`config.mk`:
```
export PLATFORM = ihp-sg13g2
export DESIGN_NAME = adc_frame_capture
export DESIGN_NICKNAME = d
export VERILOG_FILES = /design/src/rtl/adc_frame_capture.sv
export SDC_FILE = /design/constraint.sdc
export NUM_CORES = 1
export LEC_CHECK = 0
export BUFFER_PORTS_ARGS = -buffer_cell sg13g2_buf_1
export CORE_MARGIN = 18
export CORE_UTILIZATION = 31
export DETAILED_ROUTE_END_ITERATION = 16
export SLEW_MARGIN = 30
export SYNTH_ARGS = -nofsm -noshare
export SYNTH_HDL_FRONTEND = slang
export SYNTH_SLANG_ARGS = --single-unit
```
`constraint.sdc`:
```
create_clock -name clk -period 1.6 [get_ports clk]
set_input_delay 0.32 -clock clk [delete_from_list [all_inputs] [get_ports clk]]
set_output_delay 0.32 -clock clk [all_outputs]
set_load 0.01 [all_outputs]
```
`src/rtl/adc_frame_capture.sv`:
```
// ADC frame capture: shifts ADC samples into a FRAME_LEN-deep history and
// emits whole frames (optionally 50 % overlapped) over a valid/ready output
// slot. Frames that find the slot occupied are dropped and counted.
module adc_frame_capture #(
  parameter int unsigned SAMPLE_W  = 4,
  parameter int unsigned FRAME_LEN = 8
) (
  input  logic                          clk,
  input  logic                          rst,
  input  logic                          enable,
  input  logic                          overlap_en,
  input  logic [SAMPLE_W-1:0]           sample_in,
  input  logic                          sample_valid,
  output logic [FRAME_LEN*SAMPLE_W-1:0] frame_data,
  output logic                          frame_valid,
  input  logic                          frame_ready,
  output logic [7:0]                    frame_index,
  output logic [7:0]                    drop_count,
  output logic                          busy
);

  localparam int unsigned DW = FRAME_LEN * SAMPLE_W;
  localparam int unsigned CW = $clog2(FRAME_LEN);

  typedef enum logic [1:0] {
    IDLE,
    PRIME,
    STREAM
  } state_t;

  state_t        state;
  logic          mode_ovl;
  logic [DW-1:0] hist;
  logic [DW-1:0] hist_next;
  logic [CW-1:0] fill_cnt;
  logic [CW-1:0] hop_cnt;
  logic [CW-1:0] hop_last;
  logic [7:0]    seq;
  logic          take;
  logic          produce;
  logic          slot_free;

  // Next history, sample acceptance and frame-completion decode
  always_comb begin
    hist_next = {sample_in, hist[DW-1:SAMPLE_W]};
    hop_last  = mode_ovl ? CW'(FRAME_LEN / 2 - 1) : CW'(FRAME_LEN - 1);
    take      = sample_valid && enable && (state != IDLE);
    produce   = 1'b0;
    if (take) begin
      if (state == PRIME)
        produce = (fill_cnt == CW'(FRAME_LEN - 1));
      else if (state == STREAM)
        produce = (hop_cnt == hop_last);
    end
    slot_free = !frame_valid || frame_ready;
  end

  // Capture FSM, history shift register and output slot
  always_ff @(posedge clk) begin
    if (rst) begin
      state       <= IDLE;
      mode_ovl    <= 1'b0;
      hist        <= '0;
      fill_cnt    <= '0;
      hop_cnt     <= '0;
      seq         <= '0;
      frame_data  <= '0;
      frame_valid <= 1'b0;
      frame_index <= '0;
      drop_count  <= '0;
    end else begin
      case (state)
        IDLE: begin
          fill_cnt <= '0;
          hop_cnt  <= '0;
          if (enable) begin
            state    <= PRIME;
            mode_ovl <= overlap_en;
          end
        end
        PRIME: begin
          if (!enable) begin
            state    <= IDLE;
            fill_cnt <= '0;
            hop_cnt  <= '0;
          end else if (take) begin
            hist <= hist_next;
            if (fill_cnt == CW'(FRAME_LEN - 1)) begin
              state    <= STREAM;
              fill_cnt <= '0;
              hop_cnt  <= '0;
            end else begin
              fill_cnt <= fill_cnt + 1'b1;
            end
          end
        end
        STREAM: begin
          if (!enable) begin
            state    <= IDLE;
            fill_cnt <= '0;
            hop_cnt  <= '0;
          end else if (take) begin
            hist <= hist_next;
            if (hop_cnt == hop_last) hop_cnt <= '0;
            else                     hop_cnt <= hop_cnt + 1'b1;
          end
        end
        default: state <= IDLE;
      endcase

      // A handshake and a new frame in the same cycle reuse the slot, so
      // frame_valid stays high; otherwise a handshake empties it.
      if (produce) begin
        if (slot_free) begin
          frame_data  <= hist_next;
          frame_valid <= 1'b1;
          frame_index <= seq;
          seq         <= seq + 8'd1;
        end else if (drop_count != 8'hFF) begin
          drop_count <= drop_count + 8'd1;
        end
      end else if (frame_valid && frame_ready) begin
        frame_valid <= 1'b0;
      end
    end
  end

  assign busy = (state != IDLE);

endmodule

```
`ihp-sg13g2_excerpts/config.mk`:
```
# From ihp-sg13g2/config.mk (excerpt)
# The design's config.mk overrides what is set with ?=.
export DONT_USE_CELLS += \
sg13g2_lgcp_1 \
sg13g2_sighold \
sg13g2_slgcp_1 \
sg13g2_dfrbp_2
export IO_PLACER_V ?= Metal2
export IO_PLACER_H ?= Metal3
export CORE_MARGIN ?= 17.5
export PLACE_DENSITY ?= 0.65
export MIN_ROUTING_LAYER    ?= Metal2
export MAX_ROUTING_LAYER    ?= Metal5
```
`ihp-sg13g2_excerpts/tech.lef`:
```
# From ihp-sg13g2/lef/sg13g2_tech.lef (excerpt)
LAYER Metal2
  TYPE ROUTING ;
  DIRECTION VERTICAL ;
  PITCH 0.48 ;
  WIDTH 0.20 ;
END Metal2
LAYER Metal3
  TYPE ROUTING ;
  DIRECTION HORIZONTAL ;
  PITCH 0.42 ;
  WIDTH 0.20 ;
END Metal3
LAYER Metal4
  TYPE ROUTING ;
  DIRECTION VERTICAL ;
  PITCH 0.48 ;
  WIDTH 0.20 ;
END Metal4
LAYER Metal5
  TYPE ROUTING ;
  DIRECTION HORIZONTAL ;
  PITCH 0.42 ;
  WIDTH 0.20 ;
END Metal5
# From ihp-sg13g2/lef/sg13g2_stdcell.lef (excerpt)
SITE CoreSite
  CLASS CORE ;
  SIZE 0.48 BY 3.78 ;
END CoreSite
```
`ihp-sg13g2_excerpts/setRC.tcl`:
```
# From ihp-sg13g2/setRC.tcl (excerpt)
# Resistance in kohm and capacitance in pF, per um of wire. Final timing uses extracted values instead.
set_layer_rc -layer Metal2 -resistance 2.53519E-03 -capacitance 1.69121E-04
set_layer_rc -layer Metal3 -resistance 1.54329E-03 -capacitance 1.82832E-04
set_layer_rc -layer Metal4 -resistance 6.31424E-04 -capacitance 1.66454E-04
set_layer_rc -layer Metal5 -resistance 6.84051E-04 -capacitance 8.57431E-05
set_wire_rc -signal -resistance 2.07259E-03 -capacitance 1.73072E-04
set_wire_rc -clock -resistance 2.48603E-03 -capacitance 1.44812E-04
```
`ihp-sg13g2_excerpts/cells.lib`:
```
/* An excerpt, not the whole library; the values are those that the flow read. It holds, for a
   selection of cell families, the type with the most total area after synthesis of run 1. It also
   covers part of the worst setup path after synthesis of run 1. Some of that path's arcs have their
   delay table, with only the index points near the path's slews and loads. Of an arc's conditions,
   only those that set its delay on the path are kept. Everything else is left out. */
/* ihp-sg13g2/lib/sg13g2_stdcell_typ_1p20V_25C.lib */
library (sg13g2_stdcell_typ_1p20V_25C) {
  delay_model : table_lookup;
  capacitive_load_unit (1,pf);
  leakage_power_unit : "1pW";
  time_unit : "1ns";
  voltage_unit : "1V";
  input_threshold_pct_fall : 50;
  input_threshold_pct_rise : 50;
  nom_temperature : 25;
  nom_voltage : 1.2;
  output_threshold_pct_fall : 50;
  output_threshold_pct_rise : 50;
  slew_lower_threshold_pct_fall : 20;
  slew_lower_threshold_pct_rise : 20;
  slew_upper_threshold_pct_fall : 80;
  slew_upper_threshold_pct_rise : 80;
  operating_conditions (sg13g2_stdcell_typ_1p20V_25C) {
    process : 1;
    temperature : 25;
    voltage : 1.2;
  }
  lu_table_template (TIMING_DELAY_7x7ds1) {
    variable_1 : input_net_transition;
    variable_2 : total_output_net_capacitance;
  }
  cell (sg13g2_a21o_1) {
    area : 12.7008;
    pin (X) {
      direction : "output";
      function : "((A1*A2)+B1)";
      max_capacitance : 0.3;
      timing () {
        related_pin : "A2";
        timing_sense : positive_unate;
        timing_type : combinational;
        when : "!B1";
        cell_fall (TIMING_DELAY_7x7ds1) {
          index_1 ("0.174, 0.3294");
          index_2 ("0.001, 0.0234");
          values ( \
            "0.153553, 0.220067", \
            "0.18601, 0.25557" \
          );
        }
      }
    }
    pin (A1) {
      direction : "input";
      capacitance : 0.00271758;
    }
    pin (A2) {
      direction : "input";
      capacitance : 0.00280734;
    }
    pin (B1) {
      direction : "input";
      capacitance : 0.00263163;
    }
  }
  cell (sg13g2_a21oi_1) {
    area : 9.072;
    cell_leakage_power : 114.477;
    pin (Y) {
      direction : "output";
      function : "!((A1*A2)+B1)";
      max_capacitance : 0.3;
    }
    pin (A1) {
      direction : "input";
      capacitance : 0.00301392;
    }
    pin (A2) {
      direction : "input";
      capacitance : 0.00304949;
    }
    pin (B1) {
      direction : "input";
      capacitance : 0.00287829;
    }
  }
  cell (sg13g2_buf_4) {
    area : 14.5152;
    pin (X) {
      direction : "output";
      function : "A";
      max_capacitance : 1.2;
      timing () {
        related_pin : "A";
        timing_sense : positive_unate;
        timing_type : combinational;
        cell_fall (TIMING_DELAY_7x7ds1) {
          index_1 ("0.0186, 0.0966");
          index_2 ("0.001, 0.0936, 0.156");
          values ( \
            "0.0624446, 0.126646, 0.162059", \
            "0.0998451, 0.165055, 0.200625" \
          );
        }
      }
    }
    pin (A) {
      direction : "input";
      capacitance : 0.00370215;
    }
  }
  cell (sg13g2_dfrbpq_1) {
    area : 48.9888;
    cell_leakage_power : 510.516;
    pin (Q) {
      direction : "output";
      function : "IQ";
      max_capacitance : 0.3;
      timing () {
        related_pin : "CLK";
        timing_sense : non_unate;
        timing_type : rising_edge;
        cell_rise (TIMING_DELAY_7x7ds1) {
          index_1 ("0.0186, 0.0966");
          index_2 ("0.001, 0.0234");
          values ( \
            "0.156312, 0.221556", \
            "0.193883, 0.259702" \
          );
        }
      }
    }
    pin (CLK) {
      direction : "input";
      capacitance : 0.00276968;
    }
    pin (D) {
      direction : "input";
      capacitance : 0.00141962;
    }
    pin (RESET_B) {
      direction : "input";
      capacitance : 0.00508666;
    }
    ff (IQ,IQN) {
      clear : "RESET_B'";
      clocked_on : "CLK";
      next_state : "D";
    }
  }
  cell (sg13g2_nand2_1) {
    area : 7.2576;
    cell_leakage_power : 81.2456;
    pin (Y) {
      direction : "output";
      function : "!(A*B)";
      max_capacitance : 0.3;
    }
    pin (A) {
      direction : "input";
      capacitance : 0.00288593;
    }
    pin (B) {
      direction : "input";
      capacitance : 0.00297812;
    }
  }
  cell (sg13g2_nand4_1) {
    area : 10.8864;
    pin (Y) {
      direction : "output";
      function : "!(A*B*C*D)";
      max_capacitance : 0.3;
      timing () {
        related_pin : "C";
        timing_sense : negative_unate;
        timing_type : combinational;
        cell_fall (TIMING_DELAY_7x7ds1) {
          index_1 ("0.0186, 0.0966");
          index_2 ("0.0234, 0.039, 0.0648");
          values ( \
            "0.257114, 0.379621, 0.581898", \
            "0.287102, 0.410026, 0.612881" \
          );
        }
      }
    }
    pin (A) {
      direction : "input";
      capacitance : 0.00287103;
    }
    pin (B) {
      direction : "input";
      capacitance : 0.00301034;
    }
    pin (C) {
      direction : "input";
      capacitance : 0.00302907;
    }
    pin (D) {
      direction : "input";
      capacitance : 0.00299934;
    }
  }
  cell (sg13g2_or4_1) {
    area : 14.5152;
    pin (X) {
      direction : "output";
      function : "(A+B+C+D)";
      max_capacitance : 0.3;
      timing () {
        related_pin : "B";
        timing_sense : positive_unate;
        timing_type : combinational;
        cell_fall (TIMING_DELAY_7x7ds1) {
          index_1 ("0.0186, 0.0966, 0.174");
          index_2 ("0.001, 0.0234");
          values ( \
            "0.181325, 0.268258", \
            "0.207851, 0.294941", \
            "0.227657, 0.315357" \
          );
        }
      }
    }
    pin (A) {
      direction : "input";
      capacitance : 0.00258785;
    }
    pin (B) {
      direction : "input";
      capacitance : 0.00249715;
    }
    pin (C) {
      direction : "input";
      capacitance : 0.00246439;
    }
    pin (D) {
      direction : "input";
      capacitance : 0.00238229;
    }
  }
}
```
======== Use of the excerpt's cells after synthesis of run 1 ========
instances and area
  cell                           number  area (um2)
  dfrbpq_1                       94      4604.9
  nand2_1                        148     1074.1
  a21oi_1                        84      762.0
  a21o_1                         8       101.6
  nand4_1                        6       65.3
  or4_1                          2       29.0
  buf_4                          1       14.5
  types not in the excerpt (25)  120     1175.7
  all cells                      463     7827.3

======== Slew, load and delay along the worst setup path after synthesis of run 1 ========
No wires, ideal clock.
launch
  path kind ............................... register -> register
  launch clock arrival .................... 0.0000 ns
arc by arc
  cell      pins    transitions  input transition (ns)  fanout  load (pF)  cell delay (ns)  arrival at the output (ns)
  dfrbpq_1  CLK->Q  rise->rise   0.0000                 7       0.0200     0.2026           0.2026
  nor2b_2   B_N->Y  rise->rise   0.0901                 4       0.0125     0.1476           0.3502
  nand4_1   C->Y    rise->fall   0.0707                 6       0.0234     0.2772           0.6274
  a21o_1    A2->X   fall->fall   0.2843                 1       0.0036     0.1844           0.8118
  buf_4     A->X    fall->fall   0.0339                 7       0.0202     0.0832           0.8950
  or4_1     B->X    fall->fall   0.0309                 1       0.0029     0.1930           1.0880
  a221oi_1  B1->Y   fall->rise   0.0422                 1       0.0014     0.1072           1.1952
end of the path
  arrival time ............................ 1.1952 ns
  required time ........................... 1.4620 ns
  path slack .............................. 0.2668 ns

==> impl_results.md, run 1 <==
* Outcome: complete, but fails checks
* Failing checks: fanout limit
* DR DRC count at 0
* Max VDD drop at just over 9 mV
* Die Ht at roughly 200 µm
* Crit-path max FO at 7
* # rows at between 40 and 50
* # port buffers at between 50 and 60
* Taps Inserted at 0
* Rel. slew slack at around four fifths
* Total number of yosys warnings at 1
* Worst path slowest cell: dfrbpq_1
* RSZ-0062 raised after global routing: false
* CP Cell Sequence: nor2b_2 > nand4_1 > buf_1 > a21o_1 > or4_1 > a221oi_1
* Hold-fix buffers, CTS at 0
* Critical Path End Type: register
* Clock root buffer master: buf_8
* CP peak stage delay at approximately 0.23 ns
* Worst Setup Slack, final at between 0.1 and 0.15 ns
* Final setup fails at 0
* Metal3 GRT Util at around 8%
* Initial antenna violation count at 0
* Initial core utilization at around a third
* Core Region at 24500 µm²
* Final Power at approximately 5.5 mW
* Number of max-cap violations at 0
* Fin Clk Skew at 0.00921 ns
* Yosys reg bits at 94
* CP Buf/Inv Count at 1
* Clock Latency Late Sink at ~0.30 ns
* Slew @ Worst Pin at about 0.48 ns
* TritonCTS buffer count at 17
* Number of setup buffers added after CTS at 0
* Final wirelength at about 14000 µm
* Power per cell area at around 560 nW/µm²
* Peak Freq at 0.689 GHz
* Leakage power at around 960 nW
* DR iter-0 viols at roughly 160
* Metal4 Track Usage GR at 0%
* Global Route Metal2 Usage at 13.8%
* Crit path DAT at between 1.5 and 2 ns
* Mapped Avg Cell Area at 16.9 µm²
* Crit path time final at around 1.5 ns
* Crit path max-delay family: simple AND/OR/NAND/NOR gates
* Num Clock Sinks at 94
* Pins over their slew limit at 0
* Width of the die at approximately 200 µm
* Synth unique cells at 32
* CTS tree: built
* Share of cells above drive strength 1 at 4.12%
* Dpl hpwl at around 12000 µm
* Crit path depth at 6
* Mapped Area at just under 8000 µm²
* IO Pins at 60
* Via count at around 3500
* Final nets at 666
* P&R area growth vs syn at 25.1%
* CTS resizes at 0
* Setup TNS at 0 ns
* Reg2reg path depth at 6
* DRT Metal2 WL at about 8200 µm
* CP Launch Type: register
* DRT Pass-1 Iters at 4
* Pin count of the biggest net entering global routing at 17
* Crit share post-route at around nine tenths
* Cell count of the worst hold path at 3
* Fin cells at approximately 660
* First-pass GRT wire length at roughly 23000 µm
* Routed wire per std cell at 22.0 µm
* Pre-CTS setup slack at 0.141 ns
* Post-layout util at ~40%
* CP Class: reg2reg
* Metal3 wire length at between 6000 and 7000 µm
* CTS H-Tree Depth at 4
* Metal4 wire len at about 200 µm
* Routed Antenna Nets at 0
* N_diodes at 0
* Placer Congestion at 0.487
* Placed Cells at 637
* CP required at about 1.8 ns
* Die Area at approximately 38000 µm²
* Sequential area share after synthesis at approximately three fifths
* Most Crowded Layer GR: Metal2
* Min-Delay Path Class: in2reg
* CTS clk-pin slew, worst paths at roughly 0.030 ns
* Clock Tree Buf Depth at 2
* GR Overflow Total at 0
* Tot GR Track Use at 5.32%
* Final hold vios at 0
* Mean number of vias per cell at 5.26
* Vias in the first global route at ~3600
* Synth Instances at roughly 460
* Max-fanout violation count at 1
layout make-up:
class,instances,area (µm²)
Fill cell,1530,14800
Sequential cell,94,4600
Multi-Input combinational cell,326,2840
Timing Repair Buffer,110,835
Clock buffer,17,749
Tie cell,94,682
Inverter,13,70.8
Clock inverter,2,10.9
synthesized netlist by cell type:
cell type	instances	area (µm²)
a21o_1	8	102
a21oi_1	84	762
a21oi_2	2	29.0
a221oi_1	3	43.5
and2_1	7	63.5
and3_1	1	12.7
and4_1	1	14.5
buf_1	18	131
buf_2	5	45.4
buf_4	1	14.5
buf_8	5	118
dfrbpq_1	94	4600
inv_1	13	70.8
mux2_1	3	54.4
nand2_1	148	1070
nand2b_1	5	45.4
nand3_1	12	109
nand3b_1	2	25.4
nand4_1	6	65.3
nor2_1	12	87.1
nor2b_1	6	54.4
nor2b_2	1	12.7
nor3_1	3	27.2
nor4_1	3	32.7
o21ai_1	8	72.6
or2_1	1	9.07
or2_2	1	10.9
or3_1	1	12.7
or4_1	2	29.0
tiehi	1	7.26
xnor2_1	3	43.5
xor2_1	3	43.5
power breakdown:
| group | internal, mW | switching, mW |
|---|---|---|
| clock network | 1.50 | 0.690 |
| registers | 3.19 | 0.00365 |
| logic | 0.0244 | 0.0743 |
| total | 4.71 | 0.768 |
tightest hold or removal path, delay by kind of cell:
kind	cells	cell delay, ns
buffers and inverters	1	0.05
AOI/OAI and AO/OA	1	0.05
and+or+nand+nor	1	0.03
through the flow:
stage          hold slack [ns]  instance area [µm²]
5_1_grt                  0.169                 9790
3_5_place_dp             0.291                 9030
6_report                 0.189                 9790
3_3_place_gp             0.288                 9030
2_1_floorplan            0.273                 8500
4_1_cts                  0.177                 9790
state kept, by name, summed over array words and instances, names as in the netlist:
name,cells
seq,8
state,2
drop_count,8
frame_data,32
hop_cnt,3
frame_valid,1
mode_ovl,1
frame_index,8
hist,28
fill_cnt,3
final timing paths:
path                                     start             end  slack (ns)
worst max-delay path                  state[1]   drop_count[6]        0.15
worst min-delay path                overlap_en        mode_ovl        0.19
worst max register to register        state[1]   drop_count[6]        0.15
worst min register to register  frame_data[27]  frame_data[27]        0.29
cells by family (layout without fill, tap and decap cells):
group | count (synthesis) | count (layout) | synth area share, %
compound gates | 105 | 105 | 12.9
xor+xnor | 6 | 6 | 1.11
buf+inv | 42 | 142 | 4.84
flops | 94 | 94 | 58.8
mux | 3 | 3 | 0.695
other cells | 1 | 94 | 0.0927
simple gates | 212 | 212 | 21.5
placed cells by master, fill, tap and decap left out, types with 2 or more instances in the layout:
cell,synthesis,routed
nor3_1,3,3
buf_16,0,16
tiehi,1,94
nand3_1,12,12
nor2b_1,6,6
and2_1,7,7
nand4_1,6,6
a21o_1,8,8
nand2b_1,5,5
dfrbpq_1,94,94
inv_1,13,15
xnor2_1,3,3
nor4_1,3,3
xor2_1,3,3
a21oi_1,84,84
buf_8,5,2
nor2_1,12,12
a21oi_2,2,2
or4_1,2,2
buf_2,5,3
nand2_1,148,148
o21ai_1,8,8
nand3b_1,2,2
a221oi_1,3,3
buf_1,18,104
mux2_1,3,3
buf_4,1,2
per-layer routing:
layer   up-vias  share of wire (%)
Metal5        -                  0
Metal4        0                1.4
Metal3       44                 42
Metal2     1507                 57
Metal1     1901                  -
Power figures use the tool's default switching activity.
==> run 2: changes to the inputs <==
==> constraint.sdc (replaced) <==
create_clock -name clk -period 1.48 [get_ports clk]
set_input_delay 0.296 -clock clk [delete_from_list [all_inputs] [get_ports clk]]
set_output_delay 0.296 -clock clk [all_outputs]
set_load 0.01 [all_outputs]
==> run 2 against run 1 <==
  * The run still ends with fanout limit unresolved
  * Utilization is 0.25 points higher
  * Clock skew is 0.0023 ns higher
  * Combinational power is 8% higher
  * Critical path depth stayed put
  * Die area stayed put
  * Register-to-register slack hardly changed
  * Critical path type unchanged
  * Highest routed layer unchanged
==> impl_results.md, run 2 (same netlist as run 1, synthesis figures left out) <==
* Outcome: complete, but fails checks
* Failing checks: fanout limit
* # rows at between 40 and 50
* Crit share post-route at 90.8%
* CTS H-Tree Depth at 4
* CP peak stage delay at between 0.2 and 0.25 ns
* CP required at roughly 1.6 ns
* Routed Antenna Nets at 0
* Die Area at roughly 38000 µm²
* Clock share of power at 39.9%
* CP Launch Type: register
* Crit-path max FO at 7
* CTS tree: built
* Core Region at about 25000 µm²
* Pin count of the biggest net entering global routing at 17
* Setup TNS at 0 ns
* GR Overflow Total at 0
* Max FFs per register at 32
* Dpl hpwl at 11200 µm
* DR DRC count at 0
* N_diodes at 0
* Via count at roughly 3500
* Final nets at 667
* Crit path launch: state[1]
* # port buffers at between 50 and 60
* Hold_ws at 0.169 ns
* Clock Tree Buf Depth at 2
* Clock Latency Late Sink at about 0.3 ns
* Share of cells above drive strength 1 at under 10%
* Vias in the first global route at 3649
* Commonest non-fill, non-tap cell in the layout: nand2_1
* Rel. slew slack at 87.9%
* Critical Path End Type: register
* TritonCTS buffer count at 17
* Power per cell area at 602 nW/µm²
* Num Clock Sinks at 94
* Initial antenna violation count at 0
* Max-fanout violation count at 1
* Initial core utilization at a little under a third
* Crit path DAT at 1.50 ns
* Mean number of vias per cell at around 5.3
* Max VDD drop at about 20 mV
* Fin Clk Skew at about 0.011 ns
* DR iter-0 viols at about 190
* DRT Pass-1 Iters at 4
* Final setup fails at 0
* Placer Congestion at 0.487
* Taps Inserted at 0
* Switch share at approximately 14%
* Leakage power at 957 nW
* CP Cell Sequence: nor2b_2 > nand4_1 > buf_2 > a21o_2 > or4_1 > a221oi_1
* Final wirelength at roughly 14000 µm
* CP Class: reg2reg
* Clock root buffer master: buf_8
* Largest Register: frame_data
* RSZ-0062 raised after global routing: false
* P&R area growth vs syn at 25.8%
* Power Internal at a little over 5 mW
* First-pass GRT wire length at 23000 µm
* Comb power frac at under 10%
* Die Ht at around 190 µm
* Tot GR Track Use at under 10%
* Final hold vios at 0
* Hold Path Origin: overlap_en
* Width of the die at 195 µm
* CTS clk-pin slew, worst paths at 0.03 ns
* Sequential Power Share at 58.2%
* Placed Cells at between 600 and 700
* Slew @ Worst Pin at 0.304 ns
* Most frequent cells in the layout: 148 x nand2_1, 94 x dfrbpq_1, 94 x tiehi, 94 x buf_1, 84 x a21oi_1
* Number of max-cap violations at 0
* Pins over their slew limit at 0
* Crit path time final at approximately 1.3 ns
* Routed wire per std cell at about 22 µm
* Worst R2R Start: state[1]
* Hold-fix buffers, CTS at 0
* Net Switching at about 0.83 mW
* IO Pins at 60
* Worst path slowest cell: dfrbpq_1
* Peak Freq at ~0.74 GHz
* Largest regs: frame_data x32, hist x28
* Fin cells at 657
* Min-Delay Path Class: in2reg
## run 2: changes by cell type in the layout (fill, tap and decap cells not counted), sizes merged
cell,before,now
buf,127,128
## run 2: path summary, 6_finish.rpt
kind | to | slack [ns] | cells past startpoint
setup / recovery | drop_count[6] | 0.14 | 6
hold / removal | mode_ovl | 0.17 | 3
setup reg to reg | drop_count[6] | 0.14 | 6
hold reg to reg | frame_data[1] | 0.30 | 2
## run 2: cell type report
class	count	area, µm²
Clock buffer	17	749
Clock inverter	2	10.9
Fill cell	1544	14700
Inverter	13	70.8
Multi-Input combinational cell	326	2840
Sequential cell	94	4600
Tie cell	94	682
Timing Repair Buffer	111	894
## run 2: per-layer routing
layer / vias up / wire length [µm] / global-route usage [%]
Metal5: - / 0 / 0
Metal4: 0 / 281 / 0.197
Metal3: 35 / 6070 / 7.97
Metal2: 1540 / 7790 / 13.1
Metal1: 1898 / - / -
## run 2: power groups by stage
stage	combinational (mW)	sequential [mW]	clock, mW
floorplan	0.0728	3.48	0
global placement	0.102	3.48	0
detailed placement	0.103	3.48	0
CTS	0.104	3.45	2.41
global route	0.123	3.45	2.51
finish	0.107	3.45	2.37
## run 2: critical path: cells and delay by family (launching register included)
| family | cells | cell delay (ns) |
|---|---|---|
| buffers and inverters | 1 | 0.14 |
| AO/OA/AOI/OAI | 2 | 0.31 |
| flip-flops | 1 | 0.24 |
| AND/OR/NAND/NOR | 3 | 0.52 |
## run 2: repair_timing
action,CTS,global route
setup endpoints to repair,0,8
resized for setup,0,4
setup buffers,0,2
## run 2: per-stage QoR
step | total power [mW] | instance area [µm²] | setup WS [ns] | util, %
2_1_floorplan | 3.55 | 8500 | 0.147 | -
3_3_place_gp | 3.58 | 9070 | 0.144 | 36.9
3_5_place_dp | 3.59 | 9070 | 0.0960 | 36.9
4_1_cts | 5.96 | 9830 | 0.0802 | 40.0
5_1_grt | 6.08 | 9850 | 0.00353 | 40.1
6_report | 5.93 | 9850 | 0.136 | 40.1
==> run 3: changes to the inputs <==
==> constraint.sdc (replaced) <==
create_clock -name clk -period 1.4 [get_ports clk]
set_input_delay 0.28 -clock clk [delete_from_list [all_inputs] [get_ports clk]]
set_output_delay 0.28 -clock clk [all_outputs]
set_load 0.01 [all_outputs]
==> run 3 against run 2 <==
  * The flow still finishes with violations (fanout limit)
  * Sequential power increased by 5.8%
  * Utilization increased by 0.64 points
  * Global-route usage about the same
  * Clock-buffer cell count unchanged
  * Sequential share of layout area decreased by 0.71 points
  * Final cell count increased by 1.4%
  * First-iteration DRC count increased by 9.5%
  * Via count increased by 1.8%
  * Die area unchanged
  * Hold slack got worse by 0.0054 ns
  * Non-clock buffer count increased by 9
==> impl_results.md, run 3 (same netlist as run 1, synthesis figures left out) <==
* Pin count of the biggest net entering global routing at 17
* CTS clk-pin slew, worst paths at around 0.03 ns
* P&R area growth vs syn at 27.8%
* N_diodes at 0
* Max FFs per register at 32
* Final nets at ~680
* Num Clock Sinks at between 90 and 100
* Taps Inserted at 0
* Critical Path End Type: register
* Sequential Power Share at 58.2%
* Number of max-cap violations at 0
* CP required at 1.57 ns
* Die Area at about 38000 µm²
* Clock root buffer master: buf_8
* Outcome: complete, but fails checks
* Rel. slew slack at around 87%
* Largest Register: frame_data
* Initial antenna violation count at 0
* Power Internal at approximately 5.4 mW
* CP Class: reg2reg
* Mean number of vias per cell at ~5.3
* Max-fanout violation count at 1
* Share of cells above drive strength 1 at about 6.9%
* Most frequent cells in the layout: 148 x nand2_1, 97 x buf_1, 94 x tiehi, 93 x dfrbpq_1, 84 x a21oi_1
* Vias in the first global route at around 3500
* IO Pins at 60
* GR Overflow Total at 0
* CTS H-Tree Depth at 4
* Die Ht at 195 µm
* Fin Clk Skew at approximately 0.014 ns
* Tot GR Track Use at 5.15%
* Core Region at approximately 25000 µm²
* Commonest non-fill, non-tap cell in the layout: nand2_1
* Placer Congestion at between 0.4 and 0.5
* # rows at 41
* DR iter-0 viols at just over 200
* Initial core utilization at 31.9%
* DRT Pass-1 Iters at 4
* Net Switching at around 0.88 mW
* First-pass GRT wire length at 22600 µm
* Max VDD drop at approximately 12 mV
* Min-Delay Path Class: in2reg
* Crit-path max FO at 6
* Leakage power at between 900 and 1000 nW
* Hold-fix buffers, CTS at 0
* Clock Tree Buf Depth at 2
* # port buffers at 59
* Switch share at between 10% and 20%
* Power per cell area at about 630 nW/µm²
* Comb power frac at under 10%
* Slew @ Worst Pin at about 0.32 ns
* Placed Cells at approximately 640
* Largest regs: frame_data x32, hist x28
* DR DRC count at 0
* Reg2reg path depth at 8
* Width of the die at ~190 µm
* Cell count of the worst hold path at 3
* Routed Antenna Nets at 0
* Peak Freq at between 0.7 and 0.8 GHz
* Crit share post-route at between 90% and 100%
* Dpl hpwl at about 11000 µm
* Clock share of power at about two fifths
* Hold_ws at around 0.16 ns
* Clock Latency Late Sink at around 0.30 ns
* CTS tree: built
* Routed wire per std cell at roughly 22 µm
* Final hold vios at 0
* Final wirelength at 14300 µm
* CP Launch Type: register
* Final setup fails at 0
* Pins over their slew limit at 0
* Via count at 3534
* Crit path time final at between 1 and 1.5 ns
* Fin cells at roughly 670
* Crit path DAT at roughly 1.5 ns
* TritonCTS buffer count at 17
* Failing checks: fanout limit
[run 3: final cells by class]
cell class / count / area, µm²
fill: 1529 / 14500
sequential: 94 / 4610
multi-input combinational: 326 / 2840
timing repair buffer: 120 / 1050
clock buffer: 17 / 749
tie: 94 / 682
inverter: 13 / 70.8
clock inverter: 2 / 10.9
[run 3: path summary, 6_finish.rpt]
check | from | endpoint | slack (ns)
worst max-delay path | state[1] | drop_count[1] | 0.12
worst min-delay path | overlap_en | mode_ovl | 0.16
worst max register to register | state[1] | drop_count[1] | 0.12
worst min register to register | state[1] | state[0] | 0.29
[run 3: power by group through the flow]
| stage | Sequential, mW | Clock, mW | Combinational (mW) |
|---|---|---|---|
| floorplan | 3.68 | 0 | 0.0769 |
| global placement | 3.68 | 0 | 0.112 |
| detailed placement | 3.68 | 0 | 0.114 |
| CTS | 3.65 | 2.57 | 0.115 |
| global route | 3.64 | 2.67 | 0.137 |
| finish | 3.65 | 2.50 | 0.120 |
[run 3: worst max-delay path: stages, from the launching register on]
cell and delay, ns:
dfrbpq_2 0.21, nor2b_2 0.14, nand4_1 0.13, buf_2 0.14, buf_1 0.08, a221oi_1 0.15
buf_2 0.13, nand3_1 0.09, a21oi_1 0.08
[run 3: repair_timing]
item / 4_1_cts / 5_1_grt
endpoints found under the setup margin: 0 / 76
setup buffers: 0 / 9
resized for setup: 0 / 4
endpoints found under the hold margin: 0 / 0
[run 3: per-stage QoR]
| step | power [mW] | TNS, ns | worst slack, ns | cell area [µm²] | utilization (%) |
|---|---|---|---|---|---|
| global placement | 3.79 | 0 | 0.0330 | 9150 | 37.3 |
| floorplan | 3.76 | 0 | 0.0668 | 8500 | - |
| CTS | 6.33 | 0 | 0.0252 | 9910 | 40.4 |
| finish | 6.27 | 0 | 0.119 | 10000 | 40.8 |
| global route | 6.45 | -0.155 | -0.0458 | 10000 | 40.8 |
| detailed placement | 3.80 | -0.000955 | -0.000955 | 9150 | 37.3 |
[run 3: per-layer routing]
metal / vias up / wire length (µm) / track usage, %
Metal2: 1522 / 7650 / 13.3
Metal3: 82 / 6170 / 7.87
Metal1: 1930 / - / -
Metal4: 0 / 520 / 0
Metal5: - / 0 / 0
